### src/rtl/mem_stage_pkg.sv
// Shared types and constants for the memory-access pipeline stage.
package mem_stage_pkg;

    typedef enum logic [1:0] {
        SZ_BYTE  = 2'b00,
        SZ_HALF  = 2'b01,
        SZ_WORD  = 2'b10,
        SZ_WORDX = 2'b11
    } size_e;

    typedef enum logic {
        ST_IDLE = 1'b0,
        ST_WAIT = 1'b1
    } state_e;

    localparam logic [3:0] BE_NONE     = 4'b0000;
    localparam logic [3:0] BE_ALL      = 4'b1111;
    localparam logic [3:0] BE_HI_HALF  = 4'b1100;
    localparam logic [3:0] BE_LO_HALF  = 4'b0011;
    localparam logic [3:0] BE_TOP_BYTE = 4'b1000;

    typedef struct packed {
        logic        mem2reg;
        logic        regwr;
        logic [4:0]  rw;
        logic [31:0] result;
        logic [31:0] storedata;
        logic        memrd;
        logic        memwr;
        size_e       size;
        logic        signext;
        logic [1:0]  fpoint;
        logic [31:0] delayslot2;
        logic        jal;
    } mreg_t;

    function automatic logic is_misaligned(size_e size, logic [1:0] a);
        case (size)
            SZ_BYTE: return 1'b0;
            SZ_HALF: return a[0];
            default: return a != 2'b00;
        endcase
    endfunction

endpackage

### src/rtl/mem_stage_if.sv
// Data-memory request/response bus between the memory stage and data memory.
interface mem_stage_if;
    logic        dmem_req;
    logic        dmem_we;
    logic [31:0] dmem_addr;
    logic [31:0] dmem_wdata;
    logic [3:0]  dmem_be;
    logic [31:0] dmem_rdata;
    logic        dmem_ready;

    modport master (
        output dmem_req, dmem_we, dmem_addr, dmem_wdata, dmem_be,
        input  dmem_rdata, dmem_ready
    );

    modport slave (
        input  dmem_req, dmem_we, dmem_addr, dmem_wdata, dmem_be,
        output dmem_rdata, dmem_ready
    );
endinterface

### src/rtl/mem_align.sv
// Big-endian store lane replication / byte enables and load extraction / extension.
module mem_align
    import mem_stage_pkg::*;
(
    input  size_e       size_i,
    input  logic        signext_i,
    input  logic [1:0]  a_i,
    input  logic [31:0] sd_i,
    input  logic [31:0] rdata_i,
    output logic [31:0] wdata_o,
    output logic [3:0]  be_o,
    output logic [31:0] ldata_o,
    output logic        misalign_o
);

    logic [7:0]  byte_v;
    logic [15:0] half_v;

    always_comb begin
        // {~a, 3'b000} == 8*(3-a): byte 0 lives in the top lane
        byte_v  = rdata_i[{~a_i, 3'b000} +: 8];
        half_v  = (a_i == 2'b00) ? rdata_i[31:16] : rdata_i[15:0];
        wdata_o = sd_i;
        be_o    = BE_ALL;
        ldata_o = rdata_i;
        case (size_i)
            SZ_BYTE: begin
                wdata_o = {4{sd_i[7:0]}};
                be_o    = BE_TOP_BYTE >> a_i;
                ldata_o = {{24{signext_i & byte_v[7]}}, byte_v};
            end
            SZ_HALF: begin
                wdata_o = {2{sd_i[15:0]}};
                be_o    = (a_i == 2'b00) ? BE_HI_HALF : BE_LO_HALF;
                ldata_o = {{16{signext_i & half_v[15]}}, half_v};
            end
            default: begin
                wdata_o = sd_i;
                be_o    = BE_ALL;
                ldata_o = rdata_i;
            end
        endcase
        misalign_o = is_misaligned(size_i, a_i);
    end

endmodule

### src/rtl/mem_stage.sv
// Memory-access pipeline stage: M register, dmem handshake FSM with timeout,
// load alignment, and write-back outputs.
module mem_stage
    import mem_stage_pkg::*;
#(
    parameter int unsigned MAX_WAIT = 16
) (
    input  logic        clk,
    input  logic        rst_n,
    input  logic        ex_mem2reg,
    input  logic        ex_regwr,
    input  logic [4:0]  ex_rw,
    input  logic [31:0] ex_result,
    input  logic [31:0] ex_storedata,
    input  logic        ex_memrd,
    input  logic        ex_memwr,
    input  logic [1:0]  ex_size,
    input  logic        ex_signext,
    input  logic [1:0]  ex_fpoint,
    input  logic [31:0] ex_delayslot2,
    input  logic        ex_jal,
    mem_stage_if.master dbus,
    output logic        mem_stall,
    output logic        mem_misalign,
    output logic        mem_fault,
    output logic        mem2reg,
    output logic        regwr,
    output logic        jal,
    output logic [4:0]  rw,
    output logic [1:0]  fpoint,
    output logic [31:0] dmem,
    output logic [31:0] execresult,
    output logic [31:0] delayslot2
);

    localparam int unsigned CW = $clog2(MAX_WAIT + 1);
    localparam logic [CW-1:0] CNT_MAX = CW'(MAX_WAIT);

    mreg_t           m_q, m_d;
    state_e          state_q, state_d;
    logic [CW-1:0]   cnt_q, cnt_d;

    logic            mem_op, mis, mis_raw;
    logic            req, stall, fault, done;
    logic [31:0]     st_wdata, ld_data;
    logic [3:0]      st_be;

    always_comb begin
        m_d.mem2reg    = ex_mem2reg;
        m_d.regwr      = ex_regwr;
        m_d.rw         = ex_rw;
        m_d.result     = ex_result;
        m_d.storedata  = ex_storedata;
        m_d.memrd      = ex_memrd;
        m_d.memwr      = ex_memwr;
        m_d.size       = size_e'(ex_size);
        m_d.signext    = ex_signext;
        m_d.fpoint     = ex_fpoint;
        m_d.delayslot2 = ex_delayslot2;
        m_d.jal        = ex_jal;
    end

    always_ff @(posedge clk or negedge rst_n) begin
        if (!rst_n) begin
            m_q     <= '0;
            state_q <= ST_IDLE;
            cnt_q   <= '0;
        end else begin
            if (!stall) m_q <= m_d;
            state_q <= state_d;
            cnt_q   <= cnt_d;
        end
    end

    mem_align u_align (
        .size_i     (m_q.size),
        .signext_i  (m_q.signext),
        .a_i        (m_q.result[1:0]),
        .sd_i       (m_q.storedata),
        .rdata_i    (dbus.dmem_rdata),
        .wdata_o    (st_wdata),
        .be_o       (st_be),
        .ldata_o    (ld_data),
        .misalign_o (mis_raw)
    );

    assign mem_op = m_q.memrd | m_q.memwr;
    assign mis    = mem_op & mis_raw;

    // Timeout is checked before ready in WAIT so the abort cycle has no request
    // and a late ready is ignored.
    always_comb begin
        state_d = state_q;
        cnt_d   = cnt_q;
        req     = 1'b0;
        stall   = 1'b0;
        fault   = 1'b0;
        done    = 1'b0;
        case (state_q)
            ST_IDLE: begin
                if (mem_op && !mis) begin
                    req = 1'b1;
                    if (dbus.dmem_ready) begin
                        done = 1'b1;
                    end else begin
                        stall   = 1'b1;
                        state_d = ST_WAIT;
                        cnt_d   = CW'(1);
                    end
                end
            end
            ST_WAIT: begin
                if (cnt_q == CNT_MAX) begin
                    fault   = 1'b1;
                    state_d = ST_IDLE;
                    cnt_d   = '0;
                end else begin
                    req = 1'b1;
                    if (dbus.dmem_ready) begin
                        done    = 1'b1;
                        state_d = ST_IDLE;
                        cnt_d   = '0;
                    end else begin
                        stall = 1'b1;
                        cnt_d = cnt_q + 1'b1;
                    end
                end
            end
            default: begin
                state_d = ST_IDLE;
                cnt_d   = '0;
            end
        endcase
    end

    assign dbus.dmem_req   = req;
    assign dbus.dmem_we    = m_q.memwr;
    assign dbus.dmem_addr  = {m_q.result[31:2], 2'b00};
    assign dbus.dmem_wdata = st_wdata;
    assign dbus.dmem_be    = req ? st_be : BE_NONE;

    assign mem_stall    = stall;
    assign mem_misalign = mis;
    assign mem_fault    = fault;
    assign mem2reg      = m_q.mem2reg;
    assign regwr        = m_q.regwr & ~stall & ~mis & ~fault;
    assign jal          = m_q.jal;
    assign rw           = m_q.rw;
    assign fpoint       = m_q.fpoint;
    assign dmem         = (done && m_q.memrd) ? ld_data : '0;
    assign execresult   = m_q.result;
    assign delayslot2   = m_q.delayslot2;

endmodule
### src/flat_wrapper.sv
// flat-port wrapper written by rule: the top's interface ports become plain ports
module mem_stage_flat import mem_stage_pkg::*;
#(
    parameter int unsigned MAX_WAIT = 16
)
  (clk, rst_n, ex_mem2reg, ex_regwr, ex_rw, ex_result, ex_storedata, ex_memrd, ex_memwr, ex_size, ex_signext, ex_fpoint, ex_delayslot2, ex_jal, mem_stall, mem_misalign, mem_fault, mem2reg, regwr, jal, rw, fpoint, dmem, execresult, delayslot2, dbus_dmem_req, dbus_dmem_we, dbus_dmem_addr, dbus_dmem_wdata, dbus_dmem_be, dbus_dmem_rdata, dbus_dmem_ready);
  mem_stage_if dbus_i ();
  input  logic clk;
  input  logic rst_n;
  input  logic ex_mem2reg;
  input  logic ex_regwr;
  input  logic [4:0] ex_rw;
  input  logic [31:0] ex_result;
  input  logic [31:0] ex_storedata;
  input  logic ex_memrd;
  input  logic ex_memwr;
  input  logic [1:0] ex_size;
  input  logic ex_signext;
  input  logic [1:0] ex_fpoint;
  input  logic [31:0] ex_delayslot2;
  input  logic ex_jal;
  output logic mem_stall;
  output logic mem_misalign;
  output logic mem_fault;
  output logic mem2reg;
  output logic regwr;
  output logic jal;
  output logic [4:0] rw;
  output logic [1:0] fpoint;
  output logic [31:0] dmem;
  output logic [31:0] execresult;
  output logic [31:0] delayslot2;
  output wire logic [$bits(dbus_i.dmem_req)-1:0] dbus_dmem_req;
  output wire logic [$bits(dbus_i.dmem_we)-1:0] dbus_dmem_we;
  output wire logic [$bits(dbus_i.dmem_addr)-1:0] dbus_dmem_addr;
  output wire logic [$bits(dbus_i.dmem_wdata)-1:0] dbus_dmem_wdata;
  output wire logic [$bits(dbus_i.dmem_be)-1:0] dbus_dmem_be;
  input wire logic [$bits(dbus_i.dmem_rdata)-1:0] dbus_dmem_rdata;
  input wire logic [$bits(dbus_i.dmem_ready)-1:0] dbus_dmem_ready;
  assign dbus_dmem_req = dbus_i.dmem_req;
  assign dbus_dmem_we = dbus_i.dmem_we;
  assign dbus_dmem_addr = dbus_i.dmem_addr;
  assign dbus_dmem_wdata = dbus_i.dmem_wdata;
  assign dbus_dmem_be = dbus_i.dmem_be;
  assign dbus_i.dmem_rdata = dbus_dmem_rdata;
  assign dbus_i.dmem_ready = dbus_dmem_ready;
  mem_stage #(.MAX_WAIT(MAX_WAIT)) u_core (.clk(clk), .rst_n(rst_n), .ex_mem2reg(ex_mem2reg), .ex_regwr(ex_regwr), .ex_rw(ex_rw), .ex_result(ex_result), .ex_storedata(ex_storedata), .ex_memrd(ex_memrd), .ex_memwr(ex_memwr), .ex_size(ex_size), .ex_signext(ex_signext), .ex_fpoint(ex_fpoint), .ex_delayslot2(ex_delayslot2), .ex_jal(ex_jal), .dbus(dbus_i), .mem_stall(mem_stall), .mem_misalign(mem_misalign), .mem_fault(mem_fault), .mem2reg(mem2reg), .regwr(regwr), .jal(jal), .rw(rw), .fpoint(fpoint), .dmem(dmem), .execresult(execresult), .delayslot2(delayslot2));
endmodule
### config.mk
export PLATFORM = asap7
export DESIGN_NAME = mem_stage_flat
export DESIGN_NICKNAME = d
export VERILOG_FILES = /design/src/rtl/mem_stage_pkg.sv /design/src/rtl/mem_stage_if.sv /design/src/rtl/mem_align.sv /design/src/rtl/mem_stage.sv /design/src/flat_wrapper.sv
export SDC_FILE = /design/constraint.sdc
export NUM_CORES = 1
export LEC_CHECK = 0
export BUFFER_PORTS_ARGS = -buffer_cell BUFx3_ASAP7_75t_R
export CAP_MARGIN = 20
export CORE_MARGIN = 1
export CORE_UTILIZATION = 55
export CORNER = BC
export CTS_CLUSTER_SIZE = 8
export DETAILED_ROUTE_END_ITERATION = 16
export PLACE_DENSITY = 0.88
export SKIP_CTS_REPAIR_TIMING = 1
export SLEW_MARGIN = 20
export SYNTH_ARGS = -nofsm -noshare
export SYNTH_HDL_FRONTEND = slang
export SYNTH_SLANG_ARGS = --single-unit
export TNS_END_PERCENT = 30
### constraint.sdc
# times in ps, capacitances in fF
create_clock -name clk -period 480 [get_ports clk]
set_input_delay 96 -clock clk [delete_from_list [all_inputs] [get_ports clk]]
set_output_delay 96 -clock clk [all_outputs]
set_load 2 [all_outputs]
==> impl_metrics.csv, run 1 <==
group,metric,value,unit
worst_setup_path,r2r_setup_slack,136,ps
worst_setup_path,worst_r2r_startpoint,"u_core.execresult[0]$_DFFE_PN0N_",
synth,ys_types,29,
finish,drive_gt1_share,49.7,%
floorplan,rows,50,
worst_setup_path,rr_endpoint,"u_core.m_q[39]$_DFFE_PN0N_",
timing,slew_violations,46,
worst_setup_path,path_delay_family,"flip-flops",
timing,slew_headroom,-10.2,%
power_and_ir_drop,intPower,1.78,mW
synth,yosys.area.top_type_share,42.5,%
floorplan,die_area,249,sq um
finish,area_growth,28.4,%
timing,setup_viol,0,
detailed_routing,drtIter0Drc,336,
finish,nets,1272,
hold_path,hp-class,"input pin to asynchronous set/reset pin",
worst_setup_path,crit_slowest_cell,"DFFASRHQNx1",
clock_tree,cts_buffer_depth,2,
timing,tightest_slew,353,ps
worst_setup_path,setup.worst_path.start_class,"flop",
power_and_ir_drop,pwr-share-comb,60.2,%
synth,synth.largest_area_cell,"DFFASRHQNx1",
floorplan,die_w,15.8,um
grt,grt_overflow,0,
timing,fin_crit,454,ps
synth,synth-seq-area-share,42.5,%
worst_setup_path,crit_required,384,ps
worst_setup_path,crit_fanout,24,
status,violations,"max-slew violations",
finish,instances_no_fill,1239,
worst_setup_path,path_buf_inv,2,
finish,num_antenna_cells,0,
synth,netlist_top_cells_area,"DFFASRHQNx1, OA21x2, BUFx2, AO21x1, INVx1",
worst_setup_path,cp_data_arrival_time,358,ps
clock_tree,cts_tree,"built",
place,hpwl,1940,um
timing,hold-worst-slack,42.0,ps
timing,max_freq,2200,MHz
floorplan,io_pins,325,
grt,grt_pass1_vias,7977,
worst_setup_path,crit_chain,"INVx1, AO211x2, AND5x1, OA21x2, BUFx3",
synth,yosys_warnings,1,
worst_setup_path,cp-end-kind,"output port",
detailed_routing,vias,8518,
clock_tree,clkLatencyLatePin,61,ps
timing,fin_crit_sh,94.7,%
timing,fin_skew,4.40,ps
detailed_routing,antenna_left,0,
clock_tree,cts_max_level,4,
floorplan,die_h,15.8,um
worst_setup_path,max_stage_delay,77,ps
timing,layout_setup_ws,25.5,ps
floorplan,initial_core_util,56.4,%
detailed_routing,viasPerCell,6.87,
clock_tree,clkSinkCount,117,
grt,grtUsageTotal,12.6,%
grt,grt_max_degree,116,
power_and_ir_drop,ir_drop,5.58,mV
timing,rsz0062_at_grt,"no",
finish,fill_cells,933,
synth,avgSynthCellArea,0.125,sq um
power_and_ir_drop,switchingPower,1.13,mW
worst_setup_path,startpoint,"u_core.execresult[1]$_DFFE_PN0N_",
power_and_ir_drop,switching_share,38.7,%
power_and_ir_drop,seq_power_share,25.4,%
synth,synthCells,833,
clock_tree,clkTransAtPathRegs,12,ps
run,max-cap-violations,0,
detailed_routing,wire_per_inst,2.12,um
synth,synth_seq_cells,117,
power_and_ir_drop,power,2.91,mW
timing,finalHoldViolCount,0,
worst_setup_path,worstSetupPathType,"flop to output port",
place,place_congestion,0.603,
power_and_ir_drop,leakage,72.5,nW
timing,tns,0,ps
worst_setup_path,rr_worst_depth,5,
place,place_inst,1207,
power_and_ir_drop,clkPwrFrac,14.4,%
floorplan,coreArea,185,sq um
place,dpl_worst_slack,95.5,ps
detailed_routing,drt_wl_total,2620,um
grt,grt_first_pass_wirelength,4030,um
clock_tree,cts_buffers,17,
detailed_routing,drt_first_pass_iters,4,
clock_tree,cts_root_buf,"BUFx4",
power_and_ir_drop,power.density,21700,mW/mm^2
place,port_buffers,322,
detailed_routing,drc,0,
status,status,"finished with violations",
synth,netlist_area,104,sq um
-- through the flow --
stage | cell area [sq um] | util, %
final | 134 | 72.4
after global placement | 129 | 69.6
after global routing | 134 | 72.4
after CTS | 134 | 72.4
after detailed placement | 129 | 69.6
after floorplan | 109 | -
-- synth_stat cells --
| master | n |
|---|---|
| BUFx3 | 9 |
| AO21x1 | 136 |
| AO22x1 | 1 |
| OR3x1 | 2 |
| OA31x2 | 1 |
| OA211x2 | 10 |
| AO32x1 | 24 |
| AO222x2 | 7 |
| DFFASRHQNx1 | 117 |
| OR4x1 | 1 |
| AO211x2 | 3 |
| AOI21x1 | 4 |
| OR2x2 | 1 |
| AND2x2 | 20 |
| AND3x1 | 8 |
| INVx1 | 121 |
| AOI211x1 | 2 |
| AND5x1 | 2 |
| TIEHIx1 | 1 |
| AO221x1 | 1 |
| AND4x1 | 1 |
| OA21x2 | 157 |
| XNOR2x2 | 1 |
| XOR2x2 | 1 |
| MAJx2 | 1 |
| NOR2x1 | 4 |
| NAND2x1 | 32 |
| BUFx2 | 164 |
| TIELOx1 | 1 |
-- power groups by stage --
| stage | clock (mW) | sequential, mW | combinational (mW) |
|---|---|---|---|
| 2_1_floorplan | 0 | 0.715 | 1.38 |
| 3_3_place_gp | 0 | 0.742 | 1.72 |
| 3_5_place_dp | 0 | 0.747 | 1.73 |
| 4_1_cts | 0.421 | 0.739 | 1.74 |
| 5_1_grt | 0.436 | 0.748 | 1.80 |
| 6_report | 0.419 | 0.739 | 1.75 |
-- layout make-up --
cell class              count  area (sq um)  area share [%]
tie cells                 119          5.21            3.89
flip-flops and latches    117          44.4            33.1
well taps                 100          2.92            2.18
clock buffers              20          3.95            2.95
multi-input cells         420          42.1            31.4
inverters                 121          5.29            3.95
clock inverters            12          1.11           0.827
repair buffers            330          29.0            21.7
-- state kept, by name (all words and copies together), names as in the netlist --
register,flops
u_core.cnt_q,5
u_core.dbus.dmem_we,1
u_core.delayslot2,32
u_core.execresult,32
u_core.fpoint,2
u_core.jal,1
u_core.m_q,37
u_core.mem2reg,1
u_core.rw,5
u_core.state_q,1
-- layer usage --
layer	vias up	track usage, %	wire (um)
M7	-	0	0
M5	2	5.57	187
M4	182	8.03	469
M2	4367	25.2	768
M6	0	0	0
M1	3136	-	-
M3	831	23.8	1200
-- cells in the final DEF (no fill, tap or decap), drive strengths merged, types with 3 or more instances in the layout --
cell and n:
TIEHI 117, OA211 10, BUF 350, AO222 7
AO211 3, OA21 157, AO32 24, AND2 20
AOI21 4, NOR2 4, INV 133, DFFASRHQN 117
NAND2 32, AND3 8, AO21 136
-- how the worst max path moves through the flow --
stage                to  slack (ps)  depth (start not counted)
5_1_grt        dmem[22]          15                          5
6_report       dmem[16]          26                          5
3_3_place_gp    dmem[9]         103                          5
3_5_place_dp   dmem[16]          96                          5
4_1_cts        dmem[16]          31                          5
2_1_floorplan  dmem[11]         173                          5
-- logic make-up after synthesis --
group,Yosys count,share of synthesized area (%)
fa+ha+maj,1,0.126
other cells,2,0.0838
flops,117,42.5
simple gates,71,6.04
compound gates,346,33.7
buf+inv,294,17.3
xor+xnor,2,0.307
-- worst register-to-register path, stage by stage (launching register included) --
cell and delay, ps:
DFFASRHQNx1 75, OR2x2 29, AND5x2 33, BUFx6f 22, OA21x2 158, AO21x1 13
(Power assumes the default switching activity.)
==> inputs of run 2 (changes only) <==
- CORE_MARGIN: 1 -> default
- HOLD_SLACK_MARGIN: default -> 15.0
- clock period: 480 -> 565 ps (I/O delays scaled with it)
==> run 2 against run 1 <==
The run still ends with max-slew violations unresolved. Sequential share of layout area about the same. Critical path depth unchanged. Cell area about the same. Non-clock buffer count unchanged. Critical endpoint is now dmem[9]. Clock skew increased by 1.8 ps. Sequential power decreased by 15%. Total power decreased by 15%. Register-to-register slack improved by 65 ps. Wire length increased by 0.23%. Largest power group unchanged.
==> impl_metrics.csv, run 2 (synthesis results as in run 1) <==
group,metric,value,unit
status,status,"finished with violations",
status,violations,"max-slew violations",
timing,setup_viol,0,
floorplan,coreArea,185,sq um
finish,layout_commonest_cell,"BUFx3",
power_and_ir_drop,pwr-share-comb,60.7,%
floorplan,die_w,15.8,um
place,place_congestion,0.604,
grt,grt_first_pass_wirelength,4060,um
timing,hold-worst-slack,53.6,ps
timing,fin_crit,471,ps
power_and_ir_drop,switchingPower,956,uW
finish,drive_gt1_share,49.6,%
place,place_inst,1206,
worst_setup_path,crit_fanout,24,
worst_setup_path,cp_data_arrival_time,358,ps
place,dpl_worst_slack,161,ps
detailed_routing,drc,0,
hold_path,whs_path_depth,2,
clock_tree,clkTransAtPathRegs,11,ps
finish,num_antenna_cells,0,
floorplan,initial_core_util,56.4,%
power_and_ir_drop,seq_power_share,25.5,%
finish,instances_no_fill,1238,
clock_tree,clkSinkCount,117,
worst_setup_path,worstSetupPathType,"flop to output port",
floorplan,die_area,249,sq um
detailed_routing,antenna_left,0,
clock_tree,cts_buffers,17,
worst_setup_path,setup.worst_path.start_class,"flop",
finish,final_cell_mix,"BUFx3, OA21x2, AO21x1",
detailed_routing,viasPerCell,7.00,
clock_tree,clkLatencyLatePin,63,ps
worst_setup_path,r2r_setup_slack,201,ps
detailed_routing,wire_per_inst,2.12,um
worst_setup_path,cp-end-kind,"output port",
timing,finalHoldViolCount,0,
clock_tree,cts_buffer_depth,2,
finish,area_growth,28.5,%
power_and_ir_drop,leakage,72.4,nW
finish,nets,1272,
detailed_routing,drt_first_pass_iters,4,
hold_path,hp-class,"flop to flop",
floorplan,rows,50,
finish,largest_reg_flops,37,
grt,grt_max_degree,116,
floorplan,io_pins,325,
place,hpwl,1940,um
timing,rsz0062_at_grt,"no",
grt,grtUsageTotal,12.7,%
timing,slew_violations,56,
power_and_ir_drop,power,2.46,mW
hold_path,worstHoldStart,"u_core.cnt_q[4]$_DFFE_PN0P_",
detailed_routing,drt_wl_total,2630,um
worst_setup_path,worst_r2r_startpoint,"u_core.m_q[36]$_DFFE_PN0N_",
timing,tightest_slew,391,ps
detailed_routing,drtIter0Drc,234,
hold_path,hold-path-endpoint,"u_core.cnt_q[4]$_DFFE_PN0P_",
timing,layout_setup_ws,93.8,ps
finish,largest_register,"u_core.m_q",
grt,grt_pass1_vias,7928,
floorplan,die_h,15.8,um
timing,fin_skew,6.24,ps
power_and_ir_drop,switching_share,38.9,%
power_and_ir_drop,ir_drop,4.92,mV
place,port_buffers,322,
power_and_ir_drop,intPower,1.50,mW
run,max-cap-violations,0,
power_and_ir_drop,clkPwrFrac,13.8,%
grt,grt_overflow,0,
worst_setup_path,rr_worst_depth,6,
timing,max_freq,2120,MHz
timing,tns,0,ps
power_and_ir_drop,power.density,18300,mW/mm^2
worst_setup_path,crit_required,452,ps
clock_tree,cts_tree,"built",
clock_tree,cts_root_buf,"BUFx4",
detailed_routing,vias,8660,
timing,slew_headroom,-22.0,%
worst_setup_path,rr_endpoint,"u_core.execresult[1]$_DFFE_PN0N_",
timing,fin_crit_sh,83.4,%
clock_tree,cts_max_level,4,
## run 2: changes by cell type in the layout (fill, tap and decap cells not counted), sizes merged
cell	previous run	this run
BUF	350	348
CKINVDC	0	1
## run 2: per-stage QoR
step / utilization [%] / area [sq um]
CTS: 72.2 / 134
detailed placement: 69.5 / 129
floorplan: - / 109
finish: 72.4 / 134
global route: 72.4 / 134
global placement: 69.5 / 129
## run 2: area by class of cell
cell class,instances,area [sq um]
Clock buffer,18,3.54
Clock inverter,13,1.41
Fill cell,943,51.1
Inverter,121,5.29
Multi-Input combinational cell,420,42.1
Sequential cell,117,44.4
Tap cell,100,2.92
Tie cell,119,5.21
Timing Repair Buffer,330,29.2
## run 2: routing by layer
layer  global-route usage (%)  vias up  wire length [um]
M7                          0        -                 0
M6                          0        0                 0
M5                       6.20        0               203
M4                       7.35      179               470
M3                       23.3      848              1190
M2                       26.6     4498               767
M1                          -     3135                 -
## run 2: worst max-delay path by stage
stage	startpoint	end	slack, ps
floorplan	dbus_dmem_rdata[31]	dmem[11]	224
global placement	u_core.execresult[0]$_DFFE_PN0N_	dmem[7]	170
detailed placement	u_core.execresult[0]$_DFFE_PN0N_	dmem[7]	161
CTS	u_core.execresult[0]$_DFFE_PN0N_	dmem[7]	96
global route	u_core.execresult[0]$_DFFE_PN0N_	dmem[7]	80
finish	u_core.execresult[1]$_DFFE_PN0N_	dmem[9]	94
## run 2: power by group through the flow
| stage | combinational, mW | clock, mW | sequential (mW) |
|---|---|---|---|
| after floorplan | 1.18 | 0 | 0.608 |
| after global placement | 1.47 | 0 | 0.629 |
| after detailed placement | 1.48 | 0 | 0.633 |
| after CTS | 1.48 | 0.341 | 0.627 |
| after global routing | 1.54 | 0.354 | 0.634 |
| final | 1.49 | 0.340 | 0.626 |
## run 2: critical path, cell delays in order (launching register included)
cell and delay, ps:
DFFASRHQNx1 78, INVx1 59, AO211x2 37, AND5x1 74
OA21x2 32, BUFx3 14
==> inputs of run 3 (changes only) <==
- CORE_UTILIZATION: 55 -> 46
- PLACE_DENSITY: 0.88 -> 0.79
- clock period: 565 -> 400 ps (I/O delays scaled with it)
==> run 3 against run 2 <==
The run now ends clean. Cell count rose by 1.4%. Cell area increased by 0.89%. Sequential power grew 40%. Highest routed layer unchanged. Critical endpoint is now dmem[7]. Non-clock buffer count is 6 higher. Die area up 17%. Clock power rose by 46%. Largest cell class unchanged. Register-to-register slack got worse by 88 ps. Wire length increased by 2.1%.
==> impl_metrics.csv, run 3 (synthesis results as in run 1) <==
group,metric,value,unit
status,status,"complete, no violations",
worst_setup_path,cp_data_arrival_time,301,ps
timing,fin_skew,4.43,ps
clock_tree,cts_root_buf,"BUFx4",
detailed_routing,drc,0,
timing,max_freq,2630,MHz
worst_setup_path,cp-end-kind,"output port",
detailed_routing,dr_wl_m3,1230,um
worst_setup_path,rr_endpoint,"u_core.execresult[27]$_DFFE_PN0N_",
grt,grt_overflow,0,
worst_setup_path,critPathCapture,"dmem[7]",
finish,fill_cells,1172,
finish,nets,1278,
worst_setup_path,startpoint,"u_core.execresult[0]$_DFFE_PN0N_",
worst_setup_path,worstSetupPathType,"flop to output port",
floorplan,die_h,17.1,um
timing,hold-worst-slack,17.6,ps
timing,rsz0062_at_grt,"no",
power_and_ir_drop,power.density,25700,mW/mm^2
worst_setup_path,crit_required,320,ps
run,max-cap-violations,0,
detailed_routing,drt_wl_total,2680,um
detailed_routing,vias,8522,
timing,tightest_slew,159,ps
finish,area_growth,29.6,%
finish,final_cell_mix,"BUFx3, OA21x2, AO21x1",
finish,num_antenna_cells,0,
place,port_buffers,322,
clock_tree,clkLatencyLatePin,61,ps
detailed_routing,wire_per_inst,2.14,um
place,place_congestion,0.572,
worst_setup_path,setup.worst_path.start_class,"flop",
detailed_routing,viasPerCell,6.79,
worst_setup_path,r2r_setup_slack,113,ps
floorplan,initial_core_util,46.8,%
hold_path,hp-class,"input pin to asynchronous set/reset pin",
grt,grt_max_degree,116,
power_and_ir_drop,ir_drop,5.99,mV
timing,setup_viol,0,
detailed_routing,wl_m4,445,um
floorplan,die_area,291,sq um
clock_tree,cts_tree,"built",
detailed_routing,antenna_left,0,
power_and_ir_drop,leakage,73.1,nW
timing,fin_crit_sh,95.2,%
timing,tns,0,ps
timing,slew_headroom,50.3,%
detailed_routing,drtIter0Drc,264,
clock_tree,cts_buffer_depth,2,
floorplan,io_pins,325,
floorplan,rows,55,
timing,fin_crit,381,ps
worst_setup_path,worst_r2r_startpoint,"u_core.cnt_q[0]$_DFFE_PN0P_",
finish,layout_commonest_cell,"BUFx3",
worst_setup_path,crit_fanout,32,
clock_tree,clkTransAtPathRegs,12,ps
worst_setup_path,rr_worst_depth,5,
grt,grt_first_pass_wirelength,4070,um
finish,drive_gt1_share,50.0,%
detailed_routing,drt_first_pass_iters,4,
timing,slew_violations,0,
place,hpwl,1990,um
finish,largest_reg_flops,37,
floorplan,die_w,17.1,um
grt,grtUsageTotal,10.9,%
grt,grt_pass1_vias,7951,
timing,finalHoldViolCount,0,
finish,largest_register,"u_core.m_q",
floorplan,coreArea,223,sq um
detailed_routing,wl_m2,824,um
clock_tree,cts_buffers,17,
clock_tree,cts_max_level,4,
clock_tree,clkSinkCount,117,
[run 3: changes by cell type in the layout (fill, tap and decap cells not counted)]
cell	before	now
AND5x1	1	0
AND5x2	1	2
BUFx12	0	1
BUFx3	327	333
INVx3	3	4
INVx5	6	5
[run 3: per-stage QoR]
stage	std cells	worst slack [ps]	total power, mW	utilization [%]	area [sq um]
6_report	1255	19.3	3.48	60.7	135
5_1_grt	1255	8.91	3.59	60.7	135
4_1_cts	1254	-1.05	3.48	60.4	135
3_5_place_dp	1222	63.0	2.99	58.1	130
3_3_place_gp	1222	71.3	2.97	58.1	130
2_1_floorplan	950	125	2.52	-	109
[run 3: how the worst min path moves through the flow]
stage,to,slack [ps],cells past startpoint
final,u_core.m_q[46]$_DFFE_PN0N_,18,1
after floorplan,u_core.cnt_q[0]$_DFFE_PN0P_,50,2
after global placement,u_core.cnt_q[4]$_DFFE_PN0P_,52,2
after CTS,u_core.execresult[28]$_DFFE_PN0N_,27,2
after global routing,u_core.m_q[46]$_DFFE_PN0N_,18,1
after detailed placement,u_core.cnt_q[4]$_DFFE_PN0P_,53,2
[run 3: area by class of cell]
class	instances	area [sq um]	area share (%)
repair buffers	336	29.7	22.0
flip-flops and latches	117	44.4	32.8
clock buffers	19	3.78	2.79
tie cells	119	5.21	3.85
well taps	110	3.21	2.37
inverters	121	5.29	3.91
clock inverters	13	1.39	1.02
multi-input cells	420	42.3	31.3
[run 3: worst max-delay path, cell delays in order, from the launching register on]
cell	delay [ps]
DFFASRHQNx1	65
BUFx3	28
AOI21x1	14
AO221x1	25
AOI211x1	16
BUFx3	33
OA211x2	40
BUFx3	15
[run 3: routing by layer]
layer | GRT usage (%) | vias up | part of all wire (%)
M7 | 0 | - | 0
M6 | 0 | 0 | 0
M5 | 4.58 | 0 | 6.7
M4 | 6.60 | 190 | 17
M3 | 20.5 | 766 | 46
M2 | 22.6 | 4418 | 31
M1 | - | 3148 | -
[run 3: report_power, final]
group	internal (mW)	switching (mW)
Combinational	1.08	1.02
Clock	0.285	0.213
Sequential	0.762	0.117
